===== src/rtl/xor_accum.sv =====
// Streaming XOR reducer: folds up to FRAME_LEN words into one result word,
// a word count and a parity bit, with valid/ready handshakes on both sides.
module xor_accum #(
    parameter int WIDTH      = 8,
    parameter int FRAME_LEN  = 4,
    parameter int ODD_PARITY = 0,
    localparam int CW        = $clog2(FRAME_LEN + 1)
) (
    input  logic             clk,
    input  logic             rst_n,
    input  logic             in_valid,
    output logic             in_ready,
    input  logic [WIDTH-1:0] in_data,
    input  logic             in_last,
    output logic             out_valid,
    input  logic             out_ready,
    output logic [WIDTH-1:0] out_word,
    output logic             out_parity,
    output logic [CW-1:0]    out_count
);

    localparam logic [0:0] ST_ACCUM = 1'b0;
    localparam logic [0:0] ST_HOLD  = 1'b1;

    function automatic logic parity_of(input logic [WIDTH-1:0] v);
        parity_of = ^v;
    endfunction

    logic [0:0]       r_state;
    logic [WIDTH-1:0] r_acc;
    logic [CW-1:0]    r_cnt;
    logic [WIDTH-1:0] r_out_word;
    logic [CW-1:0]    r_out_count;

    logic             w_accept;
    logic             w_close;
    logic [CW-1:0]    w_cnt_inc;
    logic [WIDTH-1:0] w_acc_next;

    // Accept/close decision for the word presented this cycle
    always_comb begin
        w_accept   = 1'b0;
        w_close    = 1'b0;
        w_cnt_inc  = r_cnt + CW'(1);
        w_acc_next = r_acc ^ in_data;
        if (r_state == ST_ACCUM) begin
            w_accept = in_valid;
        end else begin
            w_accept = 1'b0;
        end
        // FRAME_LEN-th word and in_last together still close only one frame
        if (w_accept && (in_last || (w_cnt_inc == CW'(FRAME_LEN)))) begin
            w_close = 1'b1;
        end else begin
            w_close = 1'b0;
        end
    end

    // Accumulator, counter, result registers and two-state control
    always_ff @(posedge clk or negedge rst_n) begin
        if (!rst_n) begin
            r_state     <= ST_ACCUM;
            r_acc       <= {WIDTH{1'b0}};
            r_cnt       <= {CW{1'b0}};
            r_out_word  <= {WIDTH{1'b0}};
            r_out_count <= {CW{1'b0}};
        end else begin
            case (r_state)
                ST_ACCUM: begin
                    if (w_accept) begin
                        r_acc <= w_acc_next;
                        r_cnt <= w_cnt_inc;
                        if (w_close) begin
                            r_out_word  <= w_acc_next;
                            r_out_count <= w_cnt_inc;
                            r_state     <= ST_HOLD;
                        end
                    end
                end
                ST_HOLD: begin
                    if (out_ready) begin
                        r_acc   <= {WIDTH{1'b0}};
                        r_cnt   <= {CW{1'b0}};
                        r_state <= ST_ACCUM;
                    end
                end
                default: begin
                    r_state <= ST_ACCUM;
                end
            endcase
        end
    end

    assign in_ready   = (r_state == ST_ACCUM);
    assign out_valid  = (r_state == ST_HOLD);
    assign out_word   = r_out_word;
    assign out_count  = r_out_count;
    assign out_parity = parity_of(r_out_word) ^ 1'(ODD_PARITY);

endmodule

===== config.mk =====
export PLATFORM = ihp-sg13g2
export DESIGN_NAME = xor_accum
export DESIGN_NICKNAME = d
export VERILOG_FILES = /design/src/rtl/xor_accum.sv
export SDC_FILE = /design/constraint.sdc
export NUM_CORES = 1
export LEC_CHECK = 0
export BUFFER_PORTS_ARGS = -buffer_cell sg13g2_buf_1
export CELL_PAD_IN_SITES_DETAIL_PLACEMENT = 1
export CELL_PAD_IN_SITES_GLOBAL_PLACEMENT = 2
export CORE_MARGIN = 22
export CORE_UTILIZATION = 25
export DETAILED_ROUTE_END_ITERATION = 10
export PLACE_DENSITY = 0.55
export SLEW_MARGIN = 20
export SYNTH_ARGS = -nofsm -noshare
export SYNTH_HDL_FRONTEND = slang
export SYNTH_SLANG_ARGS = --single-unit
export TNS_END_PERCENT = 100

===== constraint.sdc =====
create_clock -name clk -period 1.6 [get_ports clk]
set_input_delay 0.08 -clock clk [delete_from_list [all_inputs] [get_ports clk]]
set_output_delay 0.08 -clock clk [all_outputs]
set_load 0.02 [all_outputs]

==> summary.md, run 1 <==
| Metric | Value |
|---|---|
| Distinct cells, synth | 19 |
| Top Ports | 27 |
| GRT Metal2 Usage | 8.95% |
| Core area | 0.00832 mm^2 |
| GRT overflow | 0 |
| Antenna-violating nets left | 0 |
| Pins Over Slew Limit | 0 |
| Share of cells above drive strength 1 | 6.16% |
| Syn Area/Cell | 19.2 um^2 |
| Yosys top cell area share | 53.3% |
| Pwr Total | 2.19 mW |
| Tightest Pin Transition | 0.351 ns |
| Cell Chain, Critical Path | nand3b_1 -> a21oi_2 -> buf_1 -> mux2_1 |
| Hold crit path type | in2reg |
| WL/cell | 28.2 um |
| Critical-path top delay cell | dfrbpq_1 |
| Tap Count | 0 |
| Final Hold Fails | 0 |
| Routed length on Metal3 | 1.72 mm |
| Synth area leaders | dfrbpq_1 53%, o21ai_1 8.6%, mux2_1 7.7% |
| Initial antenna violation count | 0 |
| TritonRoute pass-1 iters | 2 |
| Placer Congestion | 0.476 |
| Metal4 Use GR | 0% |
| #FFs+latches synth | 23 |
| R2R Path Start | r_cnt[1] |
| Drc violations | 0 |
| Total Routing Usage GR | 3.39% |
| Post-CTS Setup Inserts | 0 |
| WP data required | 1.67 ns |
| Most frequent cells in the layout | 35 x buf_1, 23 x dfrbpq_1, 20 x o21ai_1 |
| Most common cell after layout, fill and taps aside | buf_1 |
| Post-Syn Area | 0.00212 mm^2 |
| Max-Cap Viols | 0 |
| Die width | 136 um |
| Dpl ws | 0.463 ns |
| Post-cts resize count | 0 |
| Setup crit end kind | flip-flop |
| Post-synthesis sequential area ratio | 53.3% |
| Worst Setup Slack, final | 0.471 ns |
| Initial cell density of the core | 25.4% |
| Crit path buf inv count | 1 |
| Vias/cell | 5.61 |
| Max-fanout violation count | 0 |
| FP Rows | 24 |
| Unrepaired setup endpoints after global routing | no |
| H-tree Lvls | 2 |
| Syn Inst Count | 110 |
| Arr. time, crit path | 1.20 ns |
| Full die area | 0.0185 mm^2 |
| Metal3 Usage GRT | 5.11% |
| Chip Height | 136 um |
| Setup_tns | 0 ns |
| Status | complete, no violations |
| Period utilisation layout | 70.6% |
| IO Port Bufs | 26 |
| Worst setup startpoint | r_cnt[1] |
| Minimum clock period | 1.13 ns |
| Vias in the first global route | 974 |
| Dpl hpwl | 3.28 mm |
| First-pass GRT wire length | 6.56 mm |
| Setup crit start kind | flip-flop |
| Critical-path maximum fanout | 8 |
| Clock Path Buffers | 2 |
| Largest net degree at the start of global routing | 9 |
| Area Overhead vs Synth | 12.4% |
| Final core utilization | 28.6% |
| Yosys warnings | 1 |
| Power per cell area | 922 mW/mm^2 |
| Pleak | 368 nW |
| Synth area leader | dfrbpq_1 |
| Routed wire length | 4.12 mm |
| Nets@finish | 160 |
| Maximum vdd ir drop | 0.00637 V |
| CP max stage delay | 0.25 ns |
| Num Clock Sinks | 23 |
| Max Clk Rate | 886 MHz |
| Final setup vio count | 0 |
| CTS Hold Bufs | 0 |
| Ant diodes | 0 |
| Clock skew | 0.00858 ns |
| Clk Tree Root Cell | buf_4 |
| Clk slew on worst S/H paths | 0.05 ns |
| CP Class | reg2reg |
| Synthesized net count | 123 |
| Metal2 wire length | 2.40 mm |
| CP delay by family, top | flip-flops |
| Grt peak-use layer | Metal2 |
| Worst hold start | in_data[2] |
| Number of vias in the routed layout | 819 |
| Metal4 wire length | 2 um |
| Clock Latency Late Sink | 0.19 ns |
| Rel. slew slack | 86.0% |
| TritonCTS buffer count | 5 |
| CTS tree | done |
| Drt initial violations | 25 |
layout make-up:
class	count	area (um^2)
fillers	612	5940
flip-flops and latches	23	1130
multi-input cells	78	898
repair buffers	35	254
clock buffers	5	72.6
inverters	4	21.8
clock inverters	1	5.44
worst paths after layout:
path,to,depth (start not counted),slack (ns)
min reg2reg,r_acc[6],1,0.31
min in group asynchronous,r_acc[3],1,0.19
max reg2reg,out_word[4],4,0.47
max,out_word[4],4,0.47
min,r_acc[2],3,0.09
max in group asynchronous,out_word[1],3,0.99
per-layer routing:
layer   vias to the layer above  share of wire (%)
Metal5                        -                  0
Metal4                        0              0.049
Metal3                        2                 42
Metal2                      356                 58
Metal1                      461                  -
registers in the layout, indices dropped and copies added, names as in the netlist:
signal / cells
out_word: 8
r_acc: 8
out_count: 3
r_cnt: 3
out_valid: 1
tightest hold or removal path, stage by stage:
cell and delay (ns):
buf_1 0.07, nand2_1 0.04, o21ai_1 0.05
power breakdown:
group          total [mW]  switching [mW]  internal (mW)
Combinational       0.737           0.396          0.341
Sequential           1.22           0.123           1.09
Clock               0.240           0.123          0.117
metrics by stage:
| stage | hold slack (ns) | area [um^2] | instances |
|---|---|---|---|
| floorplan | 0.177 | 2120 | 110 |
| global placement | 0.284 | 2300 | 140 |
| detailed placement | 0.291 | 2300 | 140 |
| CTS | 0.0780 | 2380 | 146 |
| global route | 0.0912 | 2380 | 146 |
| finish | 0.0878 | 2380 | 146 |
synthesized netlist by cell type:
cell      count
o21ai_1      20
a21oi_2       1
nand3b_1      1
buf_8         2
dfrbpq_1     23
nor2b_1       2
buf_1         3
nand3_1       1
mux2_1        9
or2_1         1
or2_2         1
inv_1         4
mux2_2        2
nand2b_1      1
xnor2_1       7
xor2_1       11
nand2_1      11
nor2_1        1
a21oi_1       9
kinds of logic (layout without fill, tap and decap cells):
kind of cell              Yosys count  in the layout  synth area share, %
AOI/OAI and AO/OA                  30             30                 13.1
DFF                                23             23                 53.3
and+or+nand+nor                    19             19                 7.38
xor gates and xnor gates           18             18                 12.3
muxes                              11             11                 9.61
buffers and inverters               9             45                 4.29
No activity file was read; power rests on OpenSTA's default activity.
==> run 2, diff against run 1 <==
- PLACE_DENSITY: 0.55 -> 0.57
- clock period: 1.6 -> 1 ns (I/O delays scaled with it)
==> run 2 against run 1 <==
Utilization increased by 0.85 points. Sequential power is 59% higher. Clock skew shrank 0.0025 ns. Register-to-register slack got worse by 0.36 ns. Cell count grew 5.5%. Worst hold slack lost 0.035 ns. Sequential share of layout area fell by 1.4 points. First-iteration DRC count grew 92%. Combinational power is 71% higher. Clock-buffer cell count stayed put. Critical path type is now reg2out. Largest cell class unchanged.
==> summary.md, run 2 (same netlist as run 1, synthesis figures left out) <==
| Metric | Value |
|---|---|
| Status | complete, no violations |
| CTS Hold Bufs | 0 (unchanged) |
| CP delay by family, top | XOR/XNOR gates |
| Largest net degree at the start of global routing | 9 (unchanged) |
| CP Class | reg2out |
| Routed length on Metal3 | 1.57 mm (-8.3%) |
| Drt initial violations | 48 (+92%) |
| IO Port Bufs | 26 (unchanged) |
| Total Routing Usage GR | 3.35% (-0.045 points) |
| WL/cell | 27.1 um (-3.9%) |
| Full die area | 0.0185 mm^2 (unchanged) |
| Num Clock Sinks | 23 (unchanged) |
| Die width | 136 um (unchanged) |
| Most frequent cells in the layout | 39 x buf_1, 23 x dfrbpq_1, 20 x o21ai_1 |
| Pins Over Slew Limit | 0 (unchanged) |
| Setup_tns | 0 ns (unchanged) |
| Unrepaired setup endpoints after global routing | no |
| Tap Count | 0 (unchanged) |
| Metal4 wire length | 86 um (+4200%) |
| Cell Chain, Critical Path | xor2_1 -> xnor2_1 -> xnor2_1 -> buf_2 |
| Metal2 wire length | 2.51 mm (+4.8%) |
| Final Hold Fails | 0 (unchanged) |
| Minimum clock period | 0.911 ns |
| Number of vias in the routed layout | 874 (+6.7%) |
| GRT overflow | 0 (unchanged) |
| Setup crit start kind | flip-flop |
| H-tree Lvls | 2 (unchanged) |
| Top Ports | 27 (unchanged) |
| Hold crit path type | in2reg |
| FP Rows | 24 (unchanged) |
| First-pass GRT wire length | 6.45 mm (-1.6%) |
| TritonCTS buffer count | 5 (unchanged) |
| Hold WS | 0.0533 ns (-0.0346 ns) |
| Clock skew | 0.00611 ns (-0.00246 ns) |
| Dpl hpwl | 3.40 mm (+3.6%) |
| TritonRoute pass-1 iters | 4 (+2) |
| Arr. time, crit path | 0.86 ns (-0.34 ns) |
| CTS tree | done |
| Critical-path top delay cell | dfrbpq_1 |
| Crit path buf inv count | 1 (unchanged) |
| Initial antenna violation count | 0 (unchanged) |
| Dpl cell area | 0.00235 mm^2 (+2.3%) |
| Most used cell, CP | xnor2_1 |
| Clk Tree Root Cell | buf_4 |
| Power per cell area | 1460 mW/mm^2 (+59%) |
| Placer Congestion | 0.464 (-2.5%) |
| Worst Setup Slack, final | 0.0887 ns (-0.382 ns) |
| Tightest Pin Transition | 0.208 ns (-0.143 ns) |
| Clk slew on worst S/H paths | 0.05 ns (about the same) |
| Initial cell density of the core | 25.4% (unchanged) |
| Core area | 0.00832 mm^2 (unchanged) |
| Max layer used | Metal4 |
| Share of cells above drive strength 1 | 8.44% (+2.3 points) |
| Most common cell after layout, fill and taps aside | buf_1 |
| Post-route cell area | 0.00245 mm^2 (+3.0%) |
| Max Clk Rate | 1100 MHz |
| Dpl ws | 0.0273 ns (-0.436 ns) |
| Max-Cap Viols | 0 (unchanged) |
| WP data required | 0.95 ns (-0.72 ns) |
| Antenna-violating nets left | 0 (unchanged) |
| Rel. slew slack | 91.7% (+5.7 points) |
| Pleak | 364 nW (-0.92%) |
| Drc violations | 0 (unchanged) |
| Critical-path maximum fanout | 3 (-5) |
| Ant diodes | 0 (unchanged) |
| Period utilisation layout | 91.1% |
| Clock Latency Late Sink | 0.19 ns (about the same) |
| Max-fanout violation count | 0 (unchanged) |
| Vias in the first global route | 963 (-1.1%) |
| Setup crit end kind | output port |
| Chip Height | 136 um (unchanged) |
| Vias/cell | 5.68 (+1.2%) |
| Nets@finish | 168 (+5.0%) |
| Area Overhead vs Synth | 15.8% |
| Maximum vdd ir drop | 0.0150 V (+140%) |
| Clock Path Buffers | 2 (unchanged) |
| Routed wire length | 4.18 mm (+1.3%) |
| Final setup vio count | 0 (unchanged) |
| CP max stage delay | 0.21 ns (-0.04 ns) |
==> run 2: cell count changes in the layout (fill, tap and decap cells not counted) <==
| cell | delta |
|---|---|
| buf_2 | +3 |
| buf_4 | +1 |
| buf_1 | +4 |
==> run 2: worst paths after layout <==
check,from,to,slack [ns],cells after the start
max,out_word[1],out_parity,0.09,4
min,in_data[3],r_acc[3],0.05,3
max reg2reg,r_cnt[2],out_count[1],0.11,4
min reg2reg,r_acc[3],r_acc[3],0.31,1
max in group asynchronous,rst_n,r_cnt[2],0.61,2
min in group asynchronous,rst_n,r_acc[7],0.11,1
==> run 2: worst register-to-register path: cells and delay by family, from the launching register on <==
family | cells | stage delay (ns)
AOI/OAI and AO/OA | 1 | 0.11
buffers and inverters | 1 | 0.13
DFF | 1 | 0.20
muxes | 1 | 0.19
and+or+nand+nor | 1 | 0.15
==> run 2: repair_timing <==
action / 4_1_cts / 5_1_grt
resized for setup: 0 / 2
setup buffers: 0 / 2
setup endpoints to repair: 0 / 10
==> run 2: layout make-up <==
class                           instances  area [um^2]
Clock inverter                          1         5.44
Fill cell                             606         5870
Sequential cell                        23         1130
Inverter                                4         21.8
Clock buffer                            5         72.6
Multi-Input combinational cell         78          898
Timing Repair Buffer                   43          325
==> run 2: per-layer routing <==
metal   vias to the layer above  GRT usage [%]
Metal5                        -              0
Metal4                        0              0
Metal3                       15           4.38
Metal2                      382           9.71
Metal1                      477              -
==> run 2: stage by stage <==
step	utilization (%)	cells	power, mW
finish	29.5	154	3.58
global route	29.5	154	3.81
CTS	29.2	152	3.60
detailed placement	28.3	146	3.22
global placement	28.3	146	3.19
floorplan	-	110	2.81
==> run 2: report_power, final <==
| group | total, mW | switching (mW) | internal [mW] |
|---|---|---|---|
| clock network | 0.383 | 0.196 | 0.187 |
| registers | 1.94 | 0.185 | 1.75 |
| logic | 1.26 | 0.661 | 0.599 |
| total | 3.58 | 1.04 | 2.54 |
==> run 3, diff against run 2 <==
- CORE_MARGIN: 22 -> unset
- PLACE_DENSITY: 0.57 -> 0.55
- clock period: 1 -> 0.95 ns (I/O delays scaled with it)
==> run 3 against run 2 <==
Utilization increased by 1.3 points. Cell area is essentially flat. Critical endpoint unchanged. Sequential power is 6% higher.
==> summary.md, run 3 (same netlist as run 1, synthesis figures left out) <==
| Metric | Value |
|---|---|
| Status | complete, no violations |
| WP data required | 0.90 ns (-0.05 ns) |
| Critical-path maximum fanout | 3 (unchanged) |
| Die width | 127 um (-6.6%) |
| Path depth of the worst reg2reg path | 4 (unchanged) |
| Clock Path Buffers | 2 (unchanged) |
| # fillers | 580 (-4.3%) |
| Ant diodes | 0 (unchanged) |
| Clk slew on worst S/H paths | 0.05 ns (about the same) |
| Sw power | 1.10 mW (+6.0%) |
| Rel. slew slack | 92.8% (+1.1 points) |
| Tap Count | 0 (unchanged) |
| Max Clk Rate | 1100 MHz |
| Hold WS | 0.0516 ns (-0.00168 ns) |
| Chip Height | 127 um (-6.6%) |
| WL/cell | 26.0 um (-4.2%) |
| Initial antenna violation count | 0 (unchanged) |
| Pwr Total | 3.79 mW (+5.7%) |
| Worst hold start | in_data[2] |
| Top Ports | 27 (unchanged) |
| Antenna-violating nets left | 0 (unchanged) |
| Clock Latency Late Sink | 0.20 ns (about the same) |
| TritonRoute pass-1 iters | 2 (-2) |
| Num Clock Sinks | 23 (unchanged) |
| Dpl hpwl | 3.22 mm (-5.2%) |
| Most frequent cells in the layout | 35 x buf_1, 21 x dfrbpq_1, 20 x o21ai_1 |
| Routed wire length | 3.98 mm (-4.8%) |
| Tightest Pin Transition | 0.182 ns (-0.0267 ns) |
| Clk pwr share | 11.0% (+0.3 points) |
| Maximum vdd ir drop | 0.00880 V (-41%) |
| Max-fanout violation count | 0 (unchanged) |
| Hold crit path type | in2reg |
| Clock skew | 0.0107 ns (+0.00459 ns) |
| Cell Chain, Critical Path | xnor2_1 -> xnor2_1 -> xnor2_1 -> buf_2 |
| Worst r2r dst | out_count[0] |
| Unrepaired setup endpoints after global routing | yes |
| GRT overflow | 0 (unchanged) |
| Setup crit end kind | output port |
| Most used cell, CP | xnor2_1 |
| Power per cell area | 1540 mW/mm^2 (+5.6%) |
| Vias in the first global route | 1002 (+4.0%) |
| DP Cell Count | 147 (+0.68%) |
| Pleak | 342 nW (-6.1%) |
| Clk Tree Root Cell | buf_4 |
| Share of cells above drive strength 1 | 11.8% (+3.3 points) |
| Post-CTS Setup Inserts | 0 (unchanged) |
| Worst hold stages | 3 (unchanged) |
| Drt initial violations | 41 (-15%) |
| CTS tree | done |
| Vias/cell | 5.81 (+2.4%) |
| First-pass GRT wire length | 6.46 mm (+0.11%) |
| Largest net degree at the start of global routing | 9 (unchanged) |
| Hold Path End | r_acc[2] |
| Critical-path top delay cell | dfrbpq_1 |
| Period utilisation layout | 95.3% |
| Layout Cells excl Fill | 153 (-0.65%) |
| Initial cell density of the core | 26.5% (+1.1 points) |
| CP max stage delay | 0.21 ns (about the same) |
| Arr. time, crit path | 0.86 ns (about the same) |
| Setup_tns | 0 ns (unchanged) |
| Setup crit start kind | flip-flop |
| Combinational share of power | 35.0% (-0.2 points) |
| Total Routing Usage GR | 3.72% (+0.38 points) |
| Area Overhead vs Synth | 15.9% (about the same) |
| TritonCTS buffer count | 5 (unchanged) |
| IO Port Bufs | 26 (unchanged) |
| R2R Path Start | r_cnt[2] |
| Full die area | 0.0161 mm^2 (-13%) |
| Nets@finish | 167 (-0.60%) |
| Max-Cap Viols | 0 (unchanged) |
| Worst Setup Slack, final | 0.0450 ns (-0.0437 ns) |
| Drc violations | 0 (unchanged) |
| Final setup vio count | 0 (unchanged) |
| Switch share | 29.2% (+0.084 points) |
| CP Class | reg2out |
| Core area | 0.00797 mm^2 (-4.2%) |
| Most common cell after layout, fill and taps aside | buf_1 |
| Final Hold Fails | 0 (unchanged) |
| Number of vias in the routed layout | 889 (+1.7%) |
| H-tree Lvls | 2 (unchanged) |
| R2R Setup Slk | 0.06 ns (-0.05 ns) |
| Minimum clock period | 0.905 ns |
| Reg power frac | 54.0% (about the same) |
| Placer Congestion | 0.475 (+2.3%) |
| FP Rows | 23 (-4.2%) |
| Dpl ws | 0.0329 ns (+0.00554 ns) |
| Int Power | 2.68 mW (+5.6%) |
| Pins Over Slew Limit | 0 (unchanged) |
## run 3: cell types whose count changed in the layout (fill, tap and decap cells not counted)
cell	previous run	this run
buf_1	39	35
buf_2	3	6
dfrbpq_1	23	21
dfrbpq_2	0	2
## run 3: what timing repair did
| action | in CTS | in global routing |
|---|---|---|
| pin swaps | 0 | 2 |
| gates resized for setup | 1 | 4 |
| setup endpoints to repair | 1 | 11 |
| hold buffers | 0 | 0 |
| cloned | 0 | 0 |
## run 3: critical path: cells and delay by family (launching register included)
kind	cells	cell delay [ns]
xor+xnor	3	0.34
buf+inv	1	0.11
flops	1	0.21
## run 3: routing by layer
| metal | track usage, % | share of wire [%] | wire, um | vias up |
|---|---|---|---|---|
| Metal5 | 0 | 0 | 0 | - |
| Metal4 | 0 | 0.55 | 22 | 0 |
| Metal3 | 6.06 | 46 | 1820 | 2 |
| Metal2 | 9.19 | 54 | 2140 | 411 |
| Metal1 | - | - | - | 476 |
## run 3: layout make-up
cell class	instances	area, um^2	share of cell area [%]
Clock buffer	5	72.6	2.96
Clock inverter	1	5.44	0.222
Sequential cell	23	1130	46.1
Inverter	4	21.8	0.888
Timing Repair Buffer	42	323	13.2
Multi-Input combinational cell	78	898	36.6
## run 3: metrics by stage
stage	area (um^2)	util, %
final	2450	30.8
after global routing	2450	30.8
after CTS	2440	30.6
after detailed placement	2360	29.6
after global placement	2360	29.6
after floorplan	2120	-
## run 3: power groups by stage
stage	Clock, mW	Sequential [mW]	Combinational (mW)
floorplan	0	2.17	0.796
global placement	0	2.05	1.31
detailed placement	0	2.06	1.32
CTS	0.420	2.05	1.36
global route	0.455	2.09	1.47
finish	0.415	2.05	1.33
## run 3: worst max path at each step
stage                            from            to  cells after the start
after CTS                    r_cnt[2]  out_count[0]                      4
after floorplan              r_cnt[0]   out_word[0]                      5
final                     out_word[6]    out_parity                      4
after global placement       r_cnt[2]  out_count[1]                      4
after global routing      out_word[4]    out_parity                      4
after detailed placement     r_cnt[2]  out_count[0]                      4
